==> src/rtl/test_sequencer_phase_timer.sv <==
// rtl/test_sequencer_phase_timer.sv - loadable down-counter timing the CLEAR and DRAIN phases
module seq_phase_timer #(
    parameter int WIDTH = 4
) (
    input  logic             clk,
    input  logic             reset,
    input  logic             load,
    input  logic [WIDTH-1:0] load_value,
    input  logic             dec,
    output logic             zero
);

    logic [WIDTH-1:0] count_q;

    always_ff @(posedge clk or posedge reset) begin
        if (reset) begin
            count_q <= '0;
        end else if (load) begin
            count_q <= load_value;
        end else if (dec && (count_q != '0)) begin
            count_q <= count_q - WIDTH'(1);
        end
    end

    assign zero = (count_q == '0);

endmodule

==> config.mk <==
export PLATFORM = asap7
export DESIGN_NAME = seq_phase_timer
export DESIGN_NICKNAME = d
export VERILOG_FILES = /design/src/rtl/test_sequencer_phase_timer.sv
export SDC_FILE = /design/constraint.sdc
export NUM_CORES = 1
export LEC_CHECK = 0
export BUFFER_PORTS_ARGS = -buffer_cell BUFx2_ASAP7_75t_R
export CAP_MARGIN = 25
export CORE_AREA = 1.2 1.2 5.3 5.5
export CORNER = TC
export DETAILED_ROUTE_END_ITERATION = 10
export DIE_AREA = 0 0 6.5 6.7
export GPL_TIMING_DRIVEN = 0
export PLACE_DENSITY = 0.56
export SLEW_MARGIN = 15
export SYNTH_ARGS = -nofsm -noshare
export SYNTH_HDL_FRONTEND = slang
export SYNTH_SLANG_ARGS = --single-unit
==> constraint.sdc <==
# times in ps, capacitances in fF
create_clock -name clk -period 165 [get_ports clk]
set_input_delay 24.75 -clock clk [delete_from_list [all_inputs] [get_ports clk]]
set_output_delay 24.75 -clock clk [all_outputs]
set_load 2 [all_outputs]
## Word-level counts from Yosys, hierarchy flattened

Cells that the tools add are included.

- Add/subtract/negate cells: 1
- Multipliers: 0
- Divide/modulo/power cells: 0
- $lt $le $gt $ge: 0
- Eq/ne operators: 0
- Shift-type cells: 0
- Mux-type cells: 2
- Bitwise logic cells: 0
- Reductions and logical operators: 4

Operators with widths:

| operator | count |
|---|---|
| two-way mux 4 bit | 2 |
| zero test 4 bit | 1 |
| nonzero test 4 bit | 1 |
| subtractor 4 x 1 -> 4 bit, second input constant | 1 |
| nonzero test 2 bit | 1 |
| logical AND 1 bit | 1 |

- Bits in registers: 4
- Bits in latches: 0
- Memory bits (writable): 0
- Bits in read-only memories: 0
- Bits of input ports: 8
- Output and inout bits: 1
- Logic and storage cells: 8
- Memories: 0

## Depth between registers and ports, before layout

Gate-level depths: netlist (run 1).

- Word-level depth: 4
- Mapped depth: 4

## Worst setup path before layout (run 1)

No wires, ideal clock.

- Path type: register -> register
- Start point: register count_q[0]
- End point: register count_q[2]
- Library setup time: 19.0 ps
- Data arrival time: 166.8 ps
- Data required time: 146.0 ps
- Path slack: -20.8 ps
- Cell stages (with the launch flop): 4
- Buffers on the path: 0
- Cell sequence: DFFASRHQNx1 > AND3x1 > AND3x1 > OA31x2

- Longest elaborated chain between the ends: 3
- Elaborated cells between the ends (all ways): 6

Ends and longest elaborated chain:

| item | line | RTL |
|---|---|---|
| start: declaration | 13 | `logic [WIDTH-1:0] count_q;` |
| start signal: assignment | 19 | `count_q <= load_value;` |
| start signal: assignment | 21 | `count_q <= count_q - WIDTH'(1);` |
| subtractor 4 x 1 -> 4 bit / nonzero test 4 bit (equally long branches) | 21, 20 |  |
| two-way mux 4 bit / logical AND 1 bit (equally long branches) | 20 | `end else if (dec && (count_q != '0)) begin` |
| two-way mux 4 bit / nonzero test 2 bit (equally long branches) | - |  |

Parallel ways exist; a longest one is shown, timed or not. The select of a mux whose other input is x is not followed.
A chain may end at the register's enable or synchronous reset.

## Worst setup path in the final report (run 1)

- Start point: register count_q[1]
- End point: register count_q[2]

The elaborated chain is that of the path after synthesis.

==> results of run 1 <==
-- per-layer routing --
metal | GRT usage (%) | part of all wire [%] | wire [um]
M6 | 0 | 0 | 0
M7 | 0 | 0 | 0
M3 | 5.18 | 45 | 35
M5 | 2.57 | 9.0 | 7
M4 | 1.45 | 7.7 | 6
M2 | 4.81 | 37 | 29
-- final timing paths --
kind | to | startpoint | slack [ps] | cells past startpoint
min | count_q[3] | reset | 12 | 3
max reg2reg | count_q[2] | count_q[1] | -16 | 4
min in group clk | count_q[3] | load_value[3] | 12 | 2
max in group asynchronous | count_q[0] | reset | 140 | 3
max | count_q[2] | count_q[1] | -16 | 4
min reg2reg | count_q[3] | count_q[3] | 107 | 4
-- power breakdown --
part	switching, mW	internal, mW	total (mW)
sequential	0.00190	0.0275	0.0294
combinational	0.0141	0.0199	0.0340
clock	0.0103	0.0182	0.0286
total	0.0263	0.0656	0.0919
-- per-stage QoR --
stage               instance area (sq um)  setup WS, ps
floorplan                            3.92         -16.9
global placement                     5.31         -24.1
detailed placement                   5.31         -25.3
CTS                                  6.47         -16.7
global route                         6.56         -20.4
finish                               6.56         -16.1
-- logic make-up (layout without fill, tap and decap cells) --
kind of cell,after synthesis,count (layout),share of synthesized area [%]
other,1,4,1.16
flip-flops,4,4,40.2
buffers and inverters,6,26,8.11
AND/OR/NAND/NOR,10,10,24.3
AO/OA/AOI/OAI,6,6,26.3
-- final cells by class --
class | count | area, sq um | share of cell area (%)
Multi-Input combinational cell | 16 | 2.03 | 30.9
Sequential cell | 4 | 1.52 | 23.1
Timing Repair Buffer | 17 | 1.44 | 22.0
Tap cell | 30 | 0.875 | 13.3
Inverter | 5 | 0.233 | 3.56
Clock buffer | 3 | 0.219 | 3.33
Tie cell | 4 | 0.175 | 2.67
Buffer | 1 | 0.0729 | 1.11
-- worst max-delay path, cell delays in order, from the launching register on --
cell and delay (ps):
DFFASRHQNx1 58, BUFx3 23, AND3x4 29, AND3x1 26, OA31x2 26
-- cells in the final DEF, fill, tap and decap left out, types with 2 or more instances in the layout --
cell type | netlist | routed
AND3x1 | 3 | 2
OR2x2 | 2 | 2
NOR2x1 | 2 | 2
TIEHIx1 | 1 | 4
DFFASRHQNx1 | 4 | 4
BUFx2 | 1 | 11
OA31x2 | 2 | 2
INVx1 | 4 | 4
BUFx3 | 0 | 9
-- what timing repair did --
item,CTS,global route
setup endpoints to repair,5,5
hold buffers,1,0
hold endpoints to repair,4,0
setup buffers,8,1
gates resized for setup,2,0
pin swaps,4,4
==> results.md, run 1 <==
* FP Rows at 15
* Startpoint types: register
* Max-cap violation count at 0
* Largest registers: count_q (4)
* TritonCTS clock tree: built
* Worst Hold Class: in2async
* Drt first pass iters at 2
* H-tree Lvls at 1
* Reg clk slew, reported paths at approximately 9.0 ps
* Tmin final at 181 ps
* VDD IR max at 2.61 mV
* Top reg by flops: count_q
* Routed vias at 322
* Fillers at 90
* Clock latency on the worst-skew pair at 34 ps
* Post-synthesis sequential area ratio at around two fifths
* Post-DP HPWL at just over 60 um
* Synth warn at 1
* Worst slew pin tran at 33.1 ps
* Post-synthesis async set-or-reset flop share at 100%
* Max reg flops at 4
* Critical path type: reg2reg
* Synth Register Bits at 4
* Synthesized area per cell at around 0.14 sq um
* CP Data Required Time at between 150 and 200 ps
* Io pins at 9
* Final Util at 40.0%
* Final hold vios at 0
* Core footprint at 16.4 sq um
* Hold_ws at ~12 ps
* Die X at 6.50 um
* Cell Pwr Density at 14000 nW/um^2
* Unrepaired setup endpoints after global routing: yes
* Crit-path max FO at 3
* Setup Skew at around 1.1 ps
* Starting density of the core at 23.0%
* Final setup margin at -16.1 ps
* Critical Path Sink Type: register
* Die footprint at 43.6 sq um
* GR Util All Layers at 2.80%
* Ratio of final minimum period to clock period at 110%
* Maximum clock insertion buffer count at 2
* Worst Path Arrival at ~200 ps
* Static Leakage at 4.35 nW
* Unique masters post-synth at 16
* Peak Freq at 5520 MHz
* Die Span Y at 6.70 um
* Top cells by count, synth: DFFASRHQNx1 (4), INVx1 (4), AND3x1 (3)
* CTS Sinks at 4
* TNS Setup at -42.8 ps
* Vias per std cell at 4.03
* Pins over their slew limit at 0
* Post-placement cell count at 67
* Primary FF master, synth: DFFASRHQNx1
* Clk root buf: BUFx2
* Detail Route Antenna Nets at 0
* Largest net degree at the start of global routing at 8
* Vias in the first global route at 376
* Final std cells w/o fill at 80
* 1st-iter DRT viols at 1
* Failing checks: setup timing
* Ant diodes at 0
* Area contributors post-synth: DFFASRHQNx1 (40%), OA31x2 (12%), AND3x1 (6.9%), AO222x2 (4.6%), AOI211x1 (4.6%)
* Num CTS Buffers at 3
* GPL Wtd Cong at 0.449
* Syn Inst Count at 27
* Layout cell share with drive strength beyond 1 at 58.0%
* Power after layout at between 0.09 and 0.1 mW
* Nets at 60
* IO Port Bufs at 7
* Routed WL per cell at 0.975 um
* Total grt overflow at 0
* Synth top area share at roughly two fifths
* Area leader, netlist: DFFASRHQNx1
* Final Setup Violations at 4
* DRC violations left at 0
* Status: finished, violations left
* First-pass GRT wire length at about 140 um
* Layout area overhead at 73.8%
* Relative slew slack at 89.7%
* Synthesized area at 3.78 sq um
* WL final at 78 um
No activity file was read; power rests on OpenSTA's default activity.
==> inputs of run 2 (changes only) <==
==> constraint.sdc (replaced) <==
# times in ps, capacitances in fF
create_clock -name clk -period 165 [get_ports clk]
set_input_delay 33 -clock clk [delete_from_list [all_inputs] [get_ports clk]]
set_output_delay 33 -clock clk [all_outputs]
set_load 2 [all_outputs]
==> run 2 against run 1 <==
Net effect:
- the flow still finishes with violations (setup timing)
- critical endpoint is now zero
- design area decreased by 0.22%
- utilization decreased by 0.089 points
- die area unchanged
- register-to-register slack about the same
- via count decreased by 0.62%
- non-clock buffer count decreased by 1
- clock power about the same
- critical path depth decreased by 2
- worst setup slack got worse by 4.4 ps
- first-iteration DRC count unchanged
- flip-flop and latch count unchanged
- largest cell class unchanged
==> results.md, run 2 (synthesis results as in run 1) <==
* H-tree Lvls at 1
* Vias in the first global route at between 300 and 400
* Max reg flops at 4
* Core footprint at 16.4 sq um
* Die X at 6.50 um
* Vias per std cell at approximately 4.1
* Worst Path Arrival at 153 ps
* Starting density of the core at between 20% and 30%
* Layout cell share with drive strength beyond 1 at between 50 and 60%
* Crit-path cells: AND4x2 -> BUFx3
* Hold_buf cts at 0
* Io pins at 9
* Max-cap violation count at 0
* CP max-delay cell: DFFASRHQNx1
* GPL Wtd Cong at around 0.45
* Worst r2r path cells at 4
* VDD IR max at about 2.7 mV
* Worst slew pin tran at around 33 ps
* CP Data Required Time at 132 ps
* Commonest cells after routing, fill and taps aside: BUFx2 (10), BUFx3 (8), INVx1 (4), DFFASRHQNx1 (4), TIEHIx1 (4)
* Crit-path max FO at 2
* Clk root buf: BUFx2
* Routed vias at 320
* First-pass GRT wire length at roughly 140 um
* Post-DP HPWL at 62.1 um
* WL M2 at ~27 um
* Final setup margin at -20.5 ps
* Final hold vios at 0
* DP Area at 5.31 sq um
* Detail Route Antenna Nets at 0
* Num CTS Buffers at 3
* Die footprint at 43.6 sq um
* Ant diodes at 0
* 1st-iter DRT viols at 1
* Tmin final at 186 ps
* FP Rows at 15
* GR Util All Layers at 2.75%
* Static Leakage at ~4.4 nW
* Fin area at 6.55 sq um
* Critical path type: reg2out
* Maximum clock insertion buffer count at 2
* Clock latency on the worst-skew pair at ~34 ps
* WL final at ~76 um
* Layout area overhead at 73.4%
* Die Span Y at ~6.7 um
* Power after layout at 0.0924 mW
* Unrepaired setup endpoints after global routing: yes
* Critical Path Sink Type: primary output
* Cell Pwr Density at approximately 14000 nW/um^2
* Status: finished, violations left
* Total grt overflow at 0
* Top reg by flops: count_q
* Reg clk slew, reported paths at between 8 and 9 ps
* Peak Freq at about 5400 MHz
* Commonest non-fill, non-tap cell in the layout: BUFx2
* Reg-to-reg setup timing slack at -17 ps
* Ratio of final minimum period to clock period at 112%
* M4 WL at roughly 7 um
* Startpoint types: register
* Largest registers: count_q (4)
* Largest net degree at the start of global routing at 8
* WL M3 at 34 um
* Final Setup Violations at 4
* Drt first pass iters at 2
* CTS Sinks at 4
* Nets at 59
* Routed WL per cell at just under 1 um
* DRC violations left at 0
* Pins over their slew limit at 0
* TritonCTS clock tree: built
* Failing checks: setup timing
* Relative slew slack at approximately 90%
* Crit-path max cell delay at 59 ps
* Setup Skew at roughly 1.1 ps
* Worst Hold Class: in2async
* IO Port Bufs at 7
## run 2: cell count changes in the layout (fill, tap and decap cells not counted)
cell	before	now
BUFx2	11	10
BUFx3	9	8
BUFx6f	1	2
## run 2: worst max-delay path, delay by kind of cell, from the launching register on
kind,cells,cell delay [ps]
flops,1,59
simple gates,1,39
buf+inv,1,20
## run 2: layout make-up
class | instances | area, sq um
flip-flops and latches | 4 | 1.52
clock buffers | 3 | 0.219
multi-input cells | 16 | 2.03
plain buffers | 1 | 0.0729
tie cells | 4 | 0.175
fillers | 92 | 9.86
repair buffers | 16 | 1.43
inverters | 5 | 0.233
well taps | 30 | 0.875
## run 2: stage by stage
| step | instances | setup TNS, ps | hold slack, ps | utilization [%] | setup WS [ps] |
|---|---|---|---|---|---|
| final | 79 | -51.2 | 3.34 | 39.9 | -20.5 |
| after global routing | 79 | -79.1 | 3.92 | 39.9 | -26.2 |
| after CTS | 78 | -52.7 | 3.61 | 39.4 | -20.5 |
| after detailed placement | 67 | -62.5 | 39.3 | 32.4 | -25.3 |
| after global placement | 67 | -57.5 | 39.1 | 32.4 | -24.1 |
| after floorplan | 30 | -28.4 | 20.5 | - | -16.9 |
## run 2: path summary, 6_finish.rpt
kind	startpoint	endpoint
setup / recovery	count_q[3]	zero
hold / removal	reset	count_q[3]
setup reg to reg	count_q[0]	count_q[2]
hold reg to reg	count_q[3]	count_q[3]
max in group asynchronous	reset	count_q[0]
min in group clk	load_value[3]	count_q[3]
## run 2: power by group
| group | total (mW) | switching, mW | internal (mW) |
|---|---|---|---|
| clock network | 0.0286 | 0.0104 | 0.0182 |
| registers | 0.0294 | 0.00190 | 0.0275 |
| logic | 0.0345 | 0.0141 | 0.0204 |
## run 2: timing repair
action                                  CTS  global route
pin swaps                                 4             5
endpoints found under the setup margin    5             5
gates resized for setup                   4             0
setup buffers                             8             1
## run 2: routing by layer
| metal | part of all wire, % | track usage (%) |
|---|---|---|
| M7 | 0 | 0 |
| M6 | 0 | 0 |
| M5 | 7.9 | 2.47 |
| M4 | 9.2 | 1.45 |
| M3 | 45 | 5.26 |
| M2 | 36 | 4.55 |
==> inputs of run 3 (changes only) <==
Settings changed: ABC_AREA from default to 1, PLACE_DENSITY 0.56 to 0.64.
==> run 3 against run 2 <==
Net effect:
- the flow still finishes with violations (setup timing)
- sequential share of layout area is 5.0 points lower
- final cell count grew 23%
- largest power group unchanged
- combinational power up 130%
- die area unchanged
- via count is 35% higher
- power rose by 54%
- clock skew is 0.054 ps higher
- register-to-register slack worse by 6 ps
- largest cell class unchanged
==> results.md, run 3 <==
* Status: finished, violations left
* Failing checks: setup timing
* Routed vias at 431
* Largest net degree at the start of global routing at 8
* Starting density of the core at a little under a third
* Unrepaired setup endpoints after global routing: yes
* Clock latency on the worst-skew pair at 34 ps
* Pins over their slew limit at 0
* Setup Skew at approximately 1.1 ps
* Final Setup Violations at 5
* Final setup margin at -38.9 ps
* Clock network power share at between 20 and 25%
* Power after layout at 0.142 mW
* Commonest cells after routing, fill and taps aside: BUFx3 (14), BUFx2 (9), OAI21x1 (6)
* Final Util at roughly half
* Core footprint at 16.4 sq um
* Peak Freq at between 4000 and 5000 MHz
* Synthesized area at between 4 and 5 sq um
* TritonCTS clock tree: built
* Io pins at 9
* Vias per std cell at roughly 4.4
* Commonest non-fill, non-tap cell in the layout: BUFx3
* Sequential power share at 24.8%
* Static Leakage at ~5.9 nW
* Startpoint types: register
* Die X at 6.50 um
* Fin area at 8.34 sq um
* Drt first pass iters at 2
* Ratio of final minimum period to clock period at 124%
* DP Area at 6.49 sq um
* Unique masters post-synth at 18
* Cell Pwr Density at 17100 nW/um^2
* Tmin final at 204 ps
* Hold_ws at 2.61 ps
* Ant diodes at 0
* Switching Fraction at 37.6%
* Final hold vios at 0
* Worst Path Arrival at approximately 170 ps
* Post-placement cell count at 80
* Synthesized area per cell at between 0.1 and 0.15 sq um
* Comb power frac at 54.8%
* IO Port Bufs at 7
* Clk root buf: BUFx2
* WL final at 101 um
* Reg-to-Reg Start: count_q[0]
* Post-DP HPWL at approximately 73 um
* Top reg by flops: count_q
* CTS Sinks at 4
* Worst slew pin tran at 45.1 ps
* Primary FF master, synth: DFFASRHQNx1
* Fillers at 94
* Syn Inst Count at 40
* Synth top area share at 30.5%
* Die Span Y at between 6 and 7 um
* Hold_buf cts at 0
* Relative slew slack at 85.9%
* Layout cell share with drive strength beyond 1 at 56.7%
* VDD IR max at slightly above 5 mV
* Detail Route Antenna Nets at 0
* GR Util All Layers at around 3.0%
* Largest registers: count_q (4)
* Post-synthesis sequential area ratio at between 30% and 40%
* Nets at 77
* Worst Setup SP: count_q[2]
* Vias in the first global route at 439
* Synth warn at 1
* Layout area overhead at 67.7%
* Total grt overflow at 0
* Crit-path max FO at 2
* Critical Path Sink Type: primary output
* Routed WL per cell at 1.04 um
* H-tree Lvls at 1
* FP Rows at 15
* Die footprint at 43.6 sq um
* Worst Hold Class: in2async
* First-pass GRT wire length at 160 um
* Area contributors post-synth: DFFASRHQNx1 (30%), OAI21x1 (14%), NAND3x1 (9.7%), INVx1 (7.0%), NAND2x2 (5.9%)
* Area leader, netlist: DFFASRHQNx1
* Max-cap violation count at 0
* DRC violations left at 0
* Top cells by count, synth: INVx1 (8), OAI21x1 (6), DFFASRHQNx1 (4), NAND3x1 (3)
* Critical path type: reg2out
* Final std cells w/o fill at between 90 and 100
* CP Data Required Time at 132 ps
* Reg clk slew, reported paths at 9 ps
* Synth Register Bits at 4
* 1st-iter DRT viols at 5
* Post-synthesis async set-or-reset flop share at 100%
* Max reg flops at 4
* Maximum clock insertion buffer count at 2
* Internal power at 0.0889 mW
* Num CTS Buffers at 3
* Most frequent cell after synthesis: INVx1
* Switch Pwr at 0.0535 mW
* GPL Wtd Cong at between 0.4 and 0.5
run 3: changes by cell type in the layout (fill, tap and decap cells not counted), sizes merged, moves of 2 or more:
cell | before | now
AND2 | 0 | 3
OR3 | 0 | 2
AND4 | 2 | 0
OAI21 | 0 | 6
NAND2 | 1 | 4
INV | 5 | 9
BUF | 20 | 25
OA31 | 2 | 0
NAND3 | 0 | 3
AND3 | 3 | 0
run 3: cell type report:
class	count	area, sq um	area share, %
Buffer	1	0.146	1.75
Tie cell	4	0.175	2.10
Timing Repair Buffer	21	1.81	21.7
Inverter	9	0.481	5.77
Clock buffer	3	0.219	2.62
Tap cell	30	0.875	10.5
Multi-Input combinational cell	25	3.12	37.4
Sequential cell	4	1.52	18.2
run 3: path summary, 6_finish.rpt:
path / to / slack, ps / cells past startpoint
setup reg to reg: count_q[1] / -23 / 6
hold / removal: count_q[1] / 3 / 2
max in group asynchronous: count_q[0] / 150 / 2
min in group clk: count_q[3] / 30 / 3
setup / recovery: zero / -39 / 4
hold reg to reg: count_q[1] / 100 / 4
run 3: logic make-up after synthesis:
kind of cell | synth area share (%)
AO/OA/AOI/OAI | 23.2
other | 0.880
flip-flops | 30.5
buffers and inverters | 11.1
AND/OR/NAND/NOR | 34.3
run 3: routing by layer:
metal  track usage [%]  share of wire, %  wire length [um]
M7                   0                 0                 0
M6                   0                 0                 0
M5                2.67               7.9                 8
M4               0.388               4.0                 4
M3                6.02                50                51
M2                5.57                37                37
run 3: what timing repair did:
action | CTS | global route
resized for setup | 3 | 5
cloned | 0 | 0
endpoints found under the setup margin | 4 | 5
setup buffers | 10 | 4
pin swaps | 4 | 2
run 3: power by group through the flow:
stage	Sequential (mW)	Combinational, mW	Clock (mW)
finish	0.0353	0.0781	0.0290
global route	0.0358	0.0819	0.0310
CTS	0.0354	0.0648	0.0291
detailed placement	0.0389	0.0422	0
global placement	0.0387	0.0418	0
floorplan	0.0379	0.0359	0
run 3: worst max-delay path: stages (launching register included):
cell         delay [ps]
DFFASRHQNx1          67
NAND2x2              14
OR3x1                28
INVx1                 9
BUFx3                18
run 3: through the flow:
step,setup TNS (ps),setup WS [ps]
6_report,-121,-38.9
5_1_grt,-152,-45.3
4_1_cts,-116,-39.9
3_5_place_dp,-134,-38.2
3_3_place_gp,-125,-36.2
2_1_floorplan,-69.5,-18.6
